==> src/rtl/uart_apb2mem_pkg.sv <==
`default_nettype none
// ============================================================================
// Module   : uart_apb2mem_pkg
// Purpose  : Shared types and helpers for the UART APB-to-mem bridge:
//            bridge FSM state encoding, strobe width and byte-merge helper.
// Contents : apb2mem_state_e, DATA_W, STRB_W, merge_bytes()
// Revision : 1.0 - initial release
// ============================================================================
package uart_apb2mem_pkg;

   localparam int DATA_W = 32;
   localparam int STRB_W = DATA_W / 8;

   typedef enum logic [1:0] {
      IDLE   = 2'd0,
      MEM_RD = 2'd1,
      MEM_WR = 2'd2,
      RESP   = 2'd3
   } apb2mem_state_e;

   // Each byte lane comes from new_data when its strobe is set, otherwise
   // the previously stored byte is kept.
   function automatic logic [DATA_W-1:0] merge_bytes(
      input logic [DATA_W-1:0] old_data,
      input logic [DATA_W-1:0] new_data,
      input logic [STRB_W-1:0] strb
   );
      logic [DATA_W-1:0] res;
      res = old_data;
      for (int b = 0; b < STRB_W; b++) begin
         if (strb[b]) begin
            res[b*8 +: 8] = new_data[b*8 +: 8];
         end
      end
      return res;
   endfunction

endpackage : uart_apb2mem_pkg
`default_nettype wire

==> src/rtl/uart_apb2mem.sv <==
`default_nettype none
// ============================================================================
// Module   : uart_apb2mem
// Purpose  : APB4 completer bridging the peripheral bus onto the single-cycle
//            mem request interface of the UART register file. Every mem
//            request and every APB response is registered.
// Ports    : main_clk_i, main_rst_an_i (async, active-low)
//            apb_psel_i/penable_i/pwrite_i/paddr_i/pwdata_i/pstrb_i  (in)
//            apb_prdata_o/pready_o/pslverr_o                         (out)
//            mem_ena_o/addr_o/wena_o/wdata_o                         (out)
//            mem_rdata_i/err_i                                       (in)
// Options  : UART_APB2MEM_RMW_EN - partial-strobe writes become a
//            read-modify-write; otherwise they are rejected with pslverr.
// Revision : 1.0 - initial release
// ============================================================================
module uart_apb2mem #(
   parameter int ADDR_W = 13,
   parameter int DATA_W = 32
) (
   input  logic                  main_clk_i,
   input  logic                  main_rst_an_i,
   input  logic                  apb_psel_i,
   input  logic                  apb_penable_i,
   input  logic                  apb_pwrite_i,
   input  logic [ADDR_W+1:0]     apb_paddr_i,
   input  logic [DATA_W-1:0]     apb_pwdata_i,
   input  logic [DATA_W/8-1:0]   apb_pstrb_i,
   output logic [DATA_W-1:0]     apb_prdata_o,
   output logic                  apb_pready_o,
   output logic                  apb_pslverr_o,
   output logic                  mem_ena_o,
   output logic [ADDR_W-1:0]     mem_addr_o,
   output logic                  mem_wena_o,
   output logic [DATA_W-1:0]     mem_wdata_o,
   input  logic [DATA_W-1:0]     mem_rdata_i,
   input  logic                  mem_err_i
);
   import uart_apb2mem_pkg::*;

   generate
      if (DATA_W != 32) begin : g_bad_data_w
         $error("uart_apb2mem: DATA_W must be 32");
      end
   endgenerate

   apb2mem_state_e       state_q, state_d;
   logic                 mem_ena_q, mem_ena_d;
   logic                 mem_wena_q, mem_wena_d;
   logic [ADDR_W-1:0]    mem_addr_q, mem_addr_d;
   logic [DATA_W-1:0]    mem_wdata_q, mem_wdata_d;
   logic                 pready_q, pready_d;
   logic                 pslverr_q, pslverr_d;
   logic [DATA_W-1:0]    prdata_q, prdata_d;
`ifdef UART_APB2MEM_RMW_EN
   logic                 rmw_q, rmw_d;
   logic [STRB_W-1:0]    strb_q, strb_d;
`endif

   always_comb begin
      state_d     = state_q;
      mem_ena_d   = 1'b0;
      mem_wena_d  = 1'b0;
      mem_addr_d  = mem_addr_q;
      mem_wdata_d = mem_wdata_q;
      // Response outputs are pulses: only the transition into RESP sets them.
      pready_d    = 1'b0;
      pslverr_d   = 1'b0;
      prdata_d    = '0;
`ifdef UART_APB2MEM_RMW_EN
      rmw_d       = rmw_q;
      strb_d      = strb_q;
`endif
      case (state_q)
         IDLE: begin
            // pready is always low in IDLE; the term keeps the access-phase
            // qualifier complete and obvious.
            if (apb_psel_i && apb_penable_i && !apb_pready_o) begin
               if (apb_paddr_i[1:0] != 2'b00) begin
                  state_d   = RESP;
                  pready_d  = 1'b1;
                  pslverr_d = 1'b1;
               end else if (!apb_pwrite_i) begin
                  mem_addr_d = apb_paddr_i[ADDR_W+1:2];
                  mem_ena_d  = 1'b1;
                  state_d    = MEM_RD;
`ifdef UART_APB2MEM_RMW_EN
                  rmw_d      = 1'b0;
`endif
               end else if (apb_pstrb_i == '1) begin
                  mem_addr_d  = apb_paddr_i[ADDR_W+1:2];
                  mem_wdata_d = apb_pwdata_i;
                  mem_ena_d   = 1'b1;
                  mem_wena_d  = 1'b1;
                  state_d     = MEM_WR;
               end else if (apb_pstrb_i == '0) begin
                  state_d  = RESP;
                  pready_d = 1'b1;
               end else begin
`ifdef UART_APB2MEM_RMW_EN
                  // The write data is parked in the wdata register during
                  // the read; it is don't-care for the mem while wena=0.
                  mem_addr_d  = apb_paddr_i[ADDR_W+1:2];
                  mem_wdata_d = apb_pwdata_i;
                  strb_d      = apb_pstrb_i;
                  rmw_d       = 1'b1;
                  mem_ena_d   = 1'b1;
                  state_d     = MEM_RD;
`else
                  state_d   = RESP;
                  pready_d  = 1'b1;
                  pslverr_d = 1'b1;
`endif
               end
            end
         end
         MEM_RD: begin
`ifdef UART_APB2MEM_RMW_EN
            if (rmw_q && !mem_err_i) begin
               mem_wdata_d = merge_bytes(mem_rdata_i, mem_wdata_q, strb_q);
               mem_ena_d   = 1'b1;
               mem_wena_d  = 1'b1;
               state_d     = MEM_WR;
            end else if (rmw_q) begin
               state_d   = RESP;
               pready_d  = 1'b1;
               pslverr_d = 1'b1;
            end else
`endif
            begin
               state_d   = RESP;
               pready_d  = 1'b1;
               prdata_d  = mem_rdata_i;
               pslverr_d = mem_err_i;
            end
         end
         MEM_WR: begin
            // A failed RMW read never reaches MEM_WR, so only this access's
            // error contributes.
            state_d   = RESP;
            pready_d  = 1'b1;
            pslverr_d = mem_err_i;
         end
         RESP: begin
            state_d = IDLE;
         end
         default: begin
            state_d = IDLE;
         end
      endcase
   end

   always_ff @(posedge main_clk_i or negedge main_rst_an_i) begin
      if (!main_rst_an_i) begin
         state_q     <= IDLE;
         mem_ena_q   <= 1'b0;
         mem_wena_q  <= 1'b0;
         mem_addr_q  <= '0;
         mem_wdata_q <= '0;
         pready_q    <= 1'b0;
         pslverr_q   <= 1'b0;
         prdata_q    <= '0;
`ifdef UART_APB2MEM_RMW_EN
         rmw_q       <= 1'b0;
         strb_q      <= '0;
`endif
      end else begin
         state_q     <= state_d;
         mem_ena_q   <= mem_ena_d;
         mem_wena_q  <= mem_wena_d;
         mem_addr_q  <= mem_addr_d;
         mem_wdata_q <= mem_wdata_d;
         pready_q    <= pready_d;
         pslverr_q   <= pslverr_d;
         prdata_q    <= prdata_d;
`ifdef UART_APB2MEM_RMW_EN
         rmw_q       <= rmw_d;
         strb_q      <= strb_d;
`endif
      end
   end

   assign mem_ena_o     = mem_ena_q;
   assign mem_wena_o    = mem_wena_q;
   assign mem_addr_o    = mem_addr_q;
   assign mem_wdata_o   = mem_wdata_q;
   assign apb_pready_o  = pready_q;
   assign apb_pslverr_o = pslverr_q;
   assign apb_prdata_o  = prdata_q;

endmodule : uart_apb2mem
`default_nettype wire

==> config.mk <==
export PLATFORM = asap7
export DESIGN_NAME = uart_apb2mem
export DESIGN_NICKNAME = d
export VERILOG_FILES = /design/src/rtl/uart_apb2mem_pkg.sv /design/src/rtl/uart_apb2mem.sv
export SDC_FILE = /design/constraint.sdc
export NUM_CORES = 1
export LEC_CHECK = 0
export BUFFER_PORTS_ARGS = -buffer_cell BUFx2_ASAP7_75t_R
export CAP_MARGIN = 5
export CORE_MARGIN = 3
export CORE_UTILIZATION = 44
export CORNER = TC
export DETAILED_ROUTE_END_ITERATION = 7
export GPL_ROUTABILITY_DRIVEN = 0
export GPL_TIMING_DRIVEN = 0
export PLACE_DENSITY = 0.77
export SLEW_MARGIN = 30
export SYNTH_ARGS = -nofsm -noshare
export SYNTH_HDL_FRONTEND = slang
export SYNTH_SLANG_ARGS = --single-unit
export TNS_END_PERCENT = 50
==> constraint.sdc <==
# times in ps, capacitances in fF
create_clock -name main_clk_i -period 240 [get_ports main_clk_i]
set_clock_uncertainty 15 [all_clocks]
set_input_delay 36 -clock main_clk_i [delete_from_list [all_inputs] [get_ports main_clk_i]]
set_output_delay 36 -clock main_clk_i [all_outputs]
set_load 2 [all_outputs]
Word-level counts from Yosys, hierarchy flattened
Index checks and enable logic that the tools add are counted.
- multiplexer cells: 28
- bitwise gates (word level): 1
- reductions and logical operators: 9
- equal/unequal tests: 6
- operators with widths (kind ; count):
    $mux W32 ; 1
    $mux W13 ; 2
    $mux W1 ; 19
    $mux W2 ; 3
    $pmux W2 S3 ; 1
    $reduce_and A5 Y1 ; 1
    $eq A2 B2 Y1 const B ; 2
    $eq A4 B4 Y1 const B ; 1
    $logic_not A4 Y1 ; 1
    $pmux W1 S2 ; 2
    $reduce_and A4 Y1 ; 1
    $eq A2 B1 Y1 const B ; 1
    $logic_and A1 B1 Y1 ; 2
    $logic_not A2 Y1 ; 1
    $ne A2 B1 Y1 const B ; 1
    $ne A2 B2 Y1 const B ; 1
    $reduce_bool A2 Y1 ; 1
    $reduce_or A2 Y1 ; 1
    $logic_not A1 Y1 ; 1
    $not A1 Y1 ; 1
- bits of input ports: 89
- flip-flop bits (word level): 83
- logic and storage cells: 52

Depth between registers and ports, before layout
Gate-level depths: netlist of the first run.
- word-level depth: 7
- depth in mapped cells: 7
- gate-level depth less buffers: 4

Worst setup path after synthesis of the first run
No wires, ideal clock.
- path type: reg-to-reg
- start: reg state_q[0]
- end: reg mem_addr_q[10], in the netlist mem_addr_o[10]
- path slack: -28.0 ps
- arrival time: 234.0 ps
- cell stages (with the launch flop): 7
- buffers on the path: 2
- library setup time: 19.0 ps
- cells stage by stage: DFFASRHQNx1 > AND5x2 > OA211x2 > BUFx6f > BUFx3 > NOR2x1 > AO21x1
- cells in the longest elaborated chain, start to end: 2
- ends and longest elaborated chain (what ; RTL line ; source):
    start, declared ; uart_apb2mem.sv:46 ; apb2mem_state_e state_q, state_d;
    start signal, assigned ; uart_apb2mem.sv:167 ; state_q <= state_d;
    $logic_not A2 Y1 ; uart_apb2mem.sv:73 ; case (state_q)
    $reduce_and A4 Y1 (no line) ; -- ;
    end signal, assigned ; uart_apb2mem.sv:170 ; mem_addr_q <= mem_addr_d;
    end, declared ; uart_apb2mem.sv:49 ; logic [ADDR_W-1:0] mem_addr_q, mem_addr_d;
Every way passes these cells.
A chain may end at the register's enable or synchronous reset.

Final worst setup path of the first run
- start: reg state_q[0]
- end: reg mem_wdata_q[19], in the netlist mem_wdata_o[19]
- cells in the longest elaborated chain, start to end: 2
- ends and longest elaborated chain (what ; RTL line ; source):
    $logic_not A2 Y1 ; uart_apb2mem.sv:73 ;
    $reduce_and A5 Y1 (no line) ; -- ;
    end signal, assigned ; uart_apb2mem.sv:171 ; mem_wdata_q <= mem_wdata_d;
    end, declared ; uart_apb2mem.sv:50 ; logic [DATA_W-1:0] mem_wdata_q, mem_wdata_d;
Every way passes these cells.

==> results of run 1 <==
routing by layer:
| layer | routed length [um] | part of all wire (%) | global-route usage [%] | up-vias |
|---|---|---|---|---|
| M1 | - | - | - | 1775 |
| M2 | 449 | 26 | 10.8 | 2362 |
| M3 | 850 | 49 | 14.2 | 351 |
| M4 | 222 | 13 | 4.22 | 140 |
| M5 | 225 | 13 | 6.27 | 2 |
| M6 | 0 | 0 | 0 | 0 |
| M7 | 0 | 0 | 0 | - |
placed cells by master (no fill, tap or decap), drive strengths merged:
| cell | netlist | layout |
|---|---|---|
| OR3 | 2 | 2 |
| NOR2 | 44 | 44 |
| TIEHI | 1 | 83 |
| AO21 | 45 | 45 |
| AND2 | 2 | 2 |
| INV | 85 | 87 |
| DFFASRHQN | 83 | 83 |
| OR2 | 1 | 1 |
| AND4 | 2 | 2 |
| BUF | 17 | 376 |
| AND3 | 33 | 33 |
| OA211 | 1 | 1 |
| AO32 | 1 | 1 |
| AND5 | 1 | 1 |
| OR4 | 1 | 1 |
| OA21 | 4 | 4 |
| NAND2 | 4 | 4 |
| XOR2 | 1 | 1 |
power by group through the flow:
stage               clock [uW]  combinational [uW]  sequential (uW)
floorplan                    0                 290              539
global placement             0                 452              544
detailed placement           0                 461              545
CTS                        276                 511              531
global route               289                 545              539
finish                     275                 517              534
logic make-up after synthesis:
group | synth area share [%]
DFF | 62.5
AOI/OAI and AO/OA | 9.67
and+or+nand+nor | 16.1
other | 0.0869
buffers and inverters | 11.3
xor gates and xnor gates | 0.318
worst min path at each step:
stage               slack (ps)             start  cells past startpoint                          end
floorplan                 -0.2     main_rst_an_i                      0    apb_prdata_o[0]$_DFF_PN0_
global placement            40   mem_rdata_i[29]                      2   apb_prdata_o[29]$_DFF_PN0_
detailed placement          30     main_rst_an_i                      1    apb_prdata_o[4]$_DFF_PN0_
CTS                        -23  apb_pwdata_i[17]                      2  mem_wdata_o[17]$_DFFE_PN0P_
global route             0.003    mem_rdata_i[4]                      4    apb_prdata_o[4]$_DFF_PN0_
finish                       3    mem_rdata_i[4]                      4    apb_prdata_o[4]$_DFF_PN0_
cell type report:
class	count	area [sq um]
buffer	16	2.42
clock buffer	14	1.75
clock inverter	2	0.175
fill	468	23.5
inverter	85	3.72
multi-input combinational	142	14.0
sequential	83	31.5
tap	76	2.22
tie	83	3.63
timing repair buffer	346	26.3
synth_stat cells:
master	number
INVx1	85
AND3x1	33
BUFx3	5
OR4x1	1
OA21x2	4
NOR2x1	44
TIEHIx1	1
AO32x1	1
AO21x2	20
NAND2x1	4
AND4x1	2
AND5x2	1
BUFx12f	2
BUFx6f	4
DFFASRHQNx1	83
AND2x2	2
OR2x2	1
BUFx2	6
OR3x1	2
AO21x1	25
XOR2x2	1
OA211x2	1
what timing repair did:
action                                  CTS  global route
pin swaps                                 3             3
endpoints found under the hold margin   100            15
hold buffers                            137            24
setup buffers                             4             7
gates resized for setup                  19             4
endpoints found under the setup margin   47            46
gates cloned                              3             0
critical path, cell delays in order (launching register included):
cell,delay [ps]
DFFASRHQNx1,67
AND5x2,47
AND4x2,43
BUFx6f,28
BUFx12f,22
NOR2x1,10
AO21x2,27
state kept, by name, indices dropped and copies added (netlist names):
register and count:
mem_addr_o 13, mem_ena_o 1, mem_wena_o 1, apb_prdata_o 32, apb_pslverr_o 1, mem_wdata_o 32
apb_pready_o 1, state_q 2
through the flow:
| step | total power (uW) | utilization (%) | setup slack [ps] | area (sq um) | instances |
|---|---|---|---|---|---|
| 2_1_floorplan | 829 | - | -25.2 | 54.5 | 410 |
| 3_3_place_gp | 996 | 63.3 | -38.7 | 69.0 | 655 |
| 3_5_place_dp | 1010 | 63.9 | -38.3 | 69.7 | 657 |
| 4_1_cts | 1320 | 76.2 | -31.1 | 83.2 | 817 |
| 5_1_grt | 1370 | 78.5 | -33.8 | 85.7 | 847 |
| 6_report | 1330 | 78.5 | -29.4 | 85.7 | 847 |
==> results.tsv, run 1 <==
metric	value	unit
synth_area_leaders	DFFASRHQNx1, NOR2x1, INVx1, AND3x1, AO21x1	
cts_buffers	9	
io-pin-count	170	
seqPwrFrac	40.3	%
flow.area_growth_from_synthesis	70.1	%
hold_viol	0	
critPathLaunchType	register	
p_int	879	uW
startpoint	state_q[0]$_DFFE_PN0P_	
clockPowerShare	20.7	%
routed_wl	1750	um
ant_nets	0	
drc	0	
violations	negative setup slack	
die_area	279	sq um
status	finished with violations	
syn_area	50.4	sq um
overflow	0	
antenna_cells	0	
syn_avg_cell_area	0.154	sq um
cts_buffer_depth	2	
r2r-end	mem_wdata_o[19]$_DFFE_PN0P_	
grt_first_pass_wirelength	2490	um
cp-endpoint	mem_wdata_o[19]$_DFFE_PN0P_	
grt.total_usage	7.17	%
fin_tns_setup	-961	ps
critPathRequiredTime	283	ps
power_density	15500	nW/um^2
clk_pin_slew	25	ps
core-area	109	sq um
slew_headroom	74.0	%
firstDrtPassIters	4	
setup_slack	-29.4	ps
drive_gt1_share	54.9	%
cts_tree	done	
initial_core_util	46.1	%
grt_setup_unrepaired	yes	
p_comb_share	39.0	%
synth_top_area_cell	DFFASRHQNx1	
yosys.area.top_type_share	62.5	%
min_path_type	input pin to register	
vdd_ir_drop_max	10500	uV
min_period_over_period	112	%
grt_max_degree	35	
nets	855	
whs	3.19	ps
port_buffers	169	
finalSetupViolations	46	
fmax	3710	MHz
yosysSeqAreaShare	62.5	%
first_iter_violations	119	
dp_hpwl	1230	um
routed_via_density	5.47	
root_buffer	BUFx4	
r2r_cells	6	
cp_max_fo	5	
leakage	0.0735	uW
die_x	16.7	um
worst_pin_slew	83.1	ps
p_switching	447	uW
num_vias	4630	
reg2reg_setup_slack	-29	ps
r2r-start	state_q[0]$_DFFE_PN0P_	
synth.ff_latch_count	83	
cts_htree_levels	3	
yosysWarnings	1	
syn_inst	328	
die_h	16.7	um
wl_per_cell	2.06	um
grt_pass1_vias	4584	
maxCapViolCount	0	
arrival	312	ps
synthDistinctLibCells	22	
cts.sinks	83	
slew_viol_final	0	
p_sw_share	33.7	%
end_kind	register	
clock_latency	63	ps
num_rows	38	
critPathKind	register to register	
period_needed	269	ps
No activity file was read; power rests on OpenSTA's default activity.
==> inputs of run 2 (changes only) <==
--- a/config.mk
+++ b/config.mk
@@ -12,7 +12,6 @@
 export CORNER = TC
 export DETAILED_ROUTE_END_ITERATION = 7
 export GPL_ROUTABILITY_DRIVEN = 0
-export GPL_TIMING_DRIVEN = 0
 export PLACE_DENSITY = 0.77
 export SLEW_MARGIN = 30
 export SYNTH_ARGS = -nofsm -noshare
==> results.tsv, run 2 (synthesis results as in run 1) <==
metric	value	unit	change
io-pin-count	170		unchanged
clk_pin_slew	25	ps	about the same
mostFrequentLayoutCells	BUFx2, INVx1, DFFASRHQNx1, TIEHIx1, AND3x1		
p_sw_share	34.5	%	+0.79 points
setup_slack	-19.0	ps	+10.4 ps
grt_use_m4	4.14	%	-0.083 points
cts_htree_levels	3		unchanged
grt_pass1_vias	4560		-0.52%
final_common_cell	BUFx2		
core-area	109	sq um	unchanged
end_kind	register		
arrival	302	ps	-10 ps
seqPwrFrac	41.9	%	+1.6 points
drive_gt1_share	54.3	%	-0.58 points
p_int	833	uW	-5.3%
routed_via_density	5.52		+1.0%
critPathKind	register to register		
fin_tns_setup	-522	ps	+439 ps
cts_tree	done		
fin_cells	835		-1.4%
status	finished with violations		
worst_pin_slew	90.2	ps	+7.04 ps
p_comb_share	40.2	%	+1.2 points
grt_max_degree	36		+2.9%
finalSetupViolations	36		-22%
period_needed	259	ps	-10.4 ps
maxCapViolCount	0		unchanged
firstDrtPassIters	4		unchanged
drc	0		unchanged
busiest_layer	M3		
num_vias	4610		-0.43%
initial_core_util	46.1	%	unchanged
fmax	3860	MHz	+4.0%
num_rows	38		unchanged
power_density	15200	nW/um^2	-1.9%
grt.total_usage	7.20	%	+0.028 points
clock_latency	62	ps	about the same
placed_area	68.7	sq um	-1.5%
use_m3	14.7	%	+0.47 points
port_buffers	169		unchanged
nets	844		-1.3%
grt_first_pass_wirelength	2490	um	about the same
cts_buffers	9		unchanged
critPathRequiredTime	283	ps	about the same
die_area	279	sq um	unchanged
critPathLaunchType	register		
min_period_over_period	108	%	-4.3 points
root_buffer	BUFx4		
antenna_cells	0		unchanged
final-seq-area	31.5	sq um	unchanged
cp_max_fo	6		+1
wl_per_cell	2.07	um	+0.22%
routed_wl	1730	um	-1.2%
violations	negative setup slack		
post-place-ws	-16.5	ps	+21.8 ps
overflow	0		unchanged
grt_setup_unrepaired	yes		
slew_headroom	71.8	%	-2.2 points
vdd_ir_drop_max	9410	uV	-10%
p_switching	439	uW	-1.9%
clockPowerShare	17.9	%	-2.8 points
leakage	0.0699	uW	-4.9%
placed_cells	654		-0.46%
slew_viol_final	0		unchanged
hold_viol	0		unchanged
die_h	16.7	um	unchanged
min_path_type	input pin to register		
fill_cells	469		+0.21%
ant_nets	0		unchanged
finish.instance_area	83.7	sq um	-2.3%
grt_use_m2	11.1	%	+0.32 points
dp_hpwl	1220	um	-0.80%
first_iter_violations	136		+14%
die_x	16.7	um	unchanged
flow.area_growth_from_synthesis	66.3	%	
multiInputGateArea	14.0	sq um	unchanged
cts.sinks	83		unchanged
cts_buffer_depth	2		unchanged
==> run 2: timing repair <==
action | CTS | global route
setup endpoints to repair | 45 | 46
hold buffers | 137 | 20
setup buffers | 4 | 0
endpoints found under the hold margin | 91 | 11
pin swaps | 1 | 0
gates cloned | 5 | 0
gates resized for setup | 22 | 7
==> run 2: worst paths after layout <==
kind                                                to  slack, ps                       start  depth (start not counted)
min in group asynchronous   apb_prdata_o[18]$_DFF_PN0_          9               main_rst_an_i                          4
max reg2reg                mem_wdata_o[19]$_DFFE_PN0P_        -19      apb_pready_o$_DFF_PN0_                          6
min reg2reg                 mem_wdata_o[0]$_DFFE_PN0P_         58  mem_wdata_o[0]$_DFFE_PN0P_                          2
max in group asynchronous   apb_prdata_o[23]$_DFF_PN0_        171               main_rst_an_i                          4
max                        mem_wdata_o[19]$_DFFE_PN0P_        -19      apb_pready_o$_DFF_PN0_                          6
min                          apb_prdata_o[4]$_DFF_PN0_          3              mem_rdata_i[4]                          4
==> run 2: power groups by stage <==
stage | sequential [uW] | clock [uW] | combinational, uW
5_1_grt | 539 | 241 | 537
4_1_cts | 532 | 229 | 501
3_3_place_gp | 540 | 0 | 457
6_report | 533 | 227 | 511
3_5_place_dp | 543 | 0 | 462
2_1_floorplan | 539 | 0 | 290
==> run 2: layout make-up <==
type                            instances  share of cell area, %
Sequential cell                        83                   37.6
Clock inverter                          2                  0.174
Tie cell                               83                   4.34
Clock buffer                           13                   1.57
Multi-Input combinational cell        142                   16.7
Tap cell                               76                   2.65
Inverter                               85                   4.46
Timing Repair Buffer                  351                   32.5
==> run 2: layer usage <==
metal	part of all wire, %	wire length [um]
M2	25	438
M3	50	864
M4	13	230
M5	11	195
M6	0	0
M7	0	0
==> run 2: metrics by stage <==
stage	hold slack, ps	utilization, %	power, uW
after floorplan	-0.163	-	829
after global placement	32.3	62.9	997
after detailed placement	32.2	62.9	1000
after CTS	-22.4	75.1	1260
after global routing	0.330	76.7	1320
final	3.47	76.7	1270
==> run 2: worst max-delay path, cell delays in order (launching register included) <==
cell and delay [ps]:
DFFASRHQNx1 64, AND5x2 46, AND4x2 44, BUFx6f 25, BUFx12f 19, NOR2x1 11
AO21x2 26
==> inputs of run 3 (changes only) <==
==> constraint.sdc (replaced) <==
# times in ps, capacitances in fF
create_clock -name main_clk_i -period 210 [get_ports main_clk_i]
set_clock_uncertainty 15 [all_clocks]
set_input_delay 31.5 -clock main_clk_i [delete_from_list [all_inputs] [get_ports main_clk_i]]
set_output_delay 31.5 -clock main_clk_i [all_outputs]
set_load 2 [all_outputs]
==> results.tsv, run 3 (synthesis results as in run 1) <==
metric	value	unit	change
status	finished with violations		
violations	negative setup slack		
fin_tns_setup	-2351	ps	-1828 ps
num_rows	38		unchanged
finalPower	1640	uW	+29%
setup_slack	-53.3	ps	-34.3 ps
port_buffers	169		unchanged
drc	0		unchanged
critPathRequiredTime	253	ps	-30 ps
die_x	16.7	um	unchanged
dp_hpwl	1200	um	-2.1%
min_path_type	input pin to register		
mostFrequentLayoutCells	BUFx2, INVx1, DFFASRHQNx1, TIEHIx1, BUFx3		
slew_viol_final	0		unchanged
clk_pin_slew	26	ps	about the same
grt_use_m2	10.1	%	-1.0 points
cts_buffer_depth	2		unchanged
grt_use_m4	4.20	%	+0.055 points
overflow	0		unchanged
leakage	0.0804	uW	+15%
initial_core_util	46.1	%	unchanged
final_common_cell	BUFx2		
arrival	306	ps	+4 ps
maxCapViolCount	0		unchanged
die_area	279	sq um	unchanged
busiest_layer	M3		
routed_via_density	5.50		-0.39%
cp_max_fo	8		+2
core-area	109	sq um	unchanged
routed_wl	1820	um	+5.4%
grt_pass1_vias	4351		-4.6%
cts_htree_levels	3		unchanged
grt_setup_unrepaired	yes		
hold_viol	0		unchanged
fill_cells	426		-9.2%
min_period_over_period	125	%	+17 points
grt.total_usage	6.77	%	-0.42 points
period_needed	263	ps	+4.33 ps
die_h	16.7	um	unchanged
io-pin-count	170		unchanged
first_iter_violations	118		-13%
use_m3	13.4	%	-1.3 points
cts_tree	done		
end_kind	register		
flow.area_growth_from_synthesis	77.5	%	
num_vias	4812		+4.4%
grt_max_degree	84		+130%
worst_pin_slew	169	ps	+79.0 ps
slew_headroom	47.1	%	-25 points
grt_first_pass_wirelength	2350	um	-5.9%
critPathKind	register to register		
wl_per_cell	2.08	um	+0.62%
drive_gt1_share	58.3	%	+4.0 points
reg2reg_setup_slack	-53	ps	-34 ps
cts.sinks	83		unchanged
nets	883		+4.6%
clock_latency	63	ps	about the same
firstDrtPassIters	4		unchanged
root_buffer	BUFx4		
finalSetupViolations	82		+130%
ant_nets	0		unchanged
cts_buffers	9		unchanged
fmax	3800	MHz	-1.6%
antenna_cells	0		unchanged
critPathLaunchType	register		
power_density	18300	nW/um^2	+21%
vdd_ir_drop_max	11500	uV	+23%
run 3: changes by cell type in the layout (fill, tap and decap cells not counted), sizes merged:
cell,previous run,this run
BUF,364,405
INV,87,86
run 3: power by group:
group	total [uW]	switching, uW	leakage [uW]	internal, uW
sequential	600	51.9	0.0149	548
combinational	693	326	0.0626	367
clock	346	155	0.00288	190
run 3: critical path, cell delays in order, from the launching register on:
cell         delay [ps]
DFFASRHQNx1          64
AND5x2               47
AND4x2               45
BUFx6f               24
BUFx12f              19
NOR2x1               13
AO21x2               28
run 3: layout make-up:
class	count	area, sq um	area share (%)
Multi-Input combinational cell	142	14.7	16.5
Inverter	85	3.75	4.19
Clock inverter	1	0.0875	0.0979
Sequential cell	83	31.5	35.2
Tie cell	83	3.63	4.06
Timing Repair Buffer	390	31.4	35.1
Tap cell	76	2.22	2.48
Clock buffer	15	2.08	2.33
run 3: what timing repair did:
action | in CTS | in global routing
pin swaps | 0 | 4
hold buffers | 136 | 49
hold endpoints to repair | 162 | 120
cloned | 2 | 4
gates resized for setup | 56 | 49
setup buffers | 0 | 17
setup endpoints to repair | 94 | 129
run 3: routing by layer:
| layer | wire length [um] | part of all wire, % |
|---|---|---|
| M2 | 469 | 26 |
| M3 | 905 | 50 |
| M4 | 220 | 12 |
| M5 | 226 | 12 |
| M6 | 0 | 0 |
| M7 | 0 | 0 |
run 3: final timing paths:
path,to,cells past startpoint,start
worst max-delay path,mem_wdata_o[8]$_DFFE_PN0P_,6,state_q[1]$_DFFE_PN0P_
worst min-delay path,apb_prdata_o[22]$_DFF_PN0_,4,mem_rdata_i[22]
worst max register to register,mem_wdata_o[8]$_DFFE_PN0P_,6,state_q[1]$_DFFE_PN0P_
worst min register to register,mem_wdata_o[0]$_DFFE_PN0P_,2,mem_wdata_o[0]$_DFFE_PN0P_
max in group asynchronous,mem_wdata_o[16]$_DFFE_PN0P_,4,main_rst_an_i
min in group asynchronous,apb_prdata_o[2]$_DFF_PN0_,4,main_rst_an_i
run 3: through the flow:
stage / cell area [sq um] / instances / worst slack, ps / utilization (%) / hold WS, ps
6_report: 89.4 / 875 / -53.3 / 81.9 / 2.15
2_1_floorplan: 54.5 / 410 / -55.2 / - / -4.66
3_3_place_gp: 68.6 / 653 / -42.4 / 62.8 / 36.0
4_1_cts: 82.1 / 807 / -48.3 / 75.2 / -26.7
3_5_place_dp: 68.6 / 653 / -46.1 / 62.8 / 36.3
5_1_grt: 89.4 / 875 / -59.1 / 81.9 / 0.0955
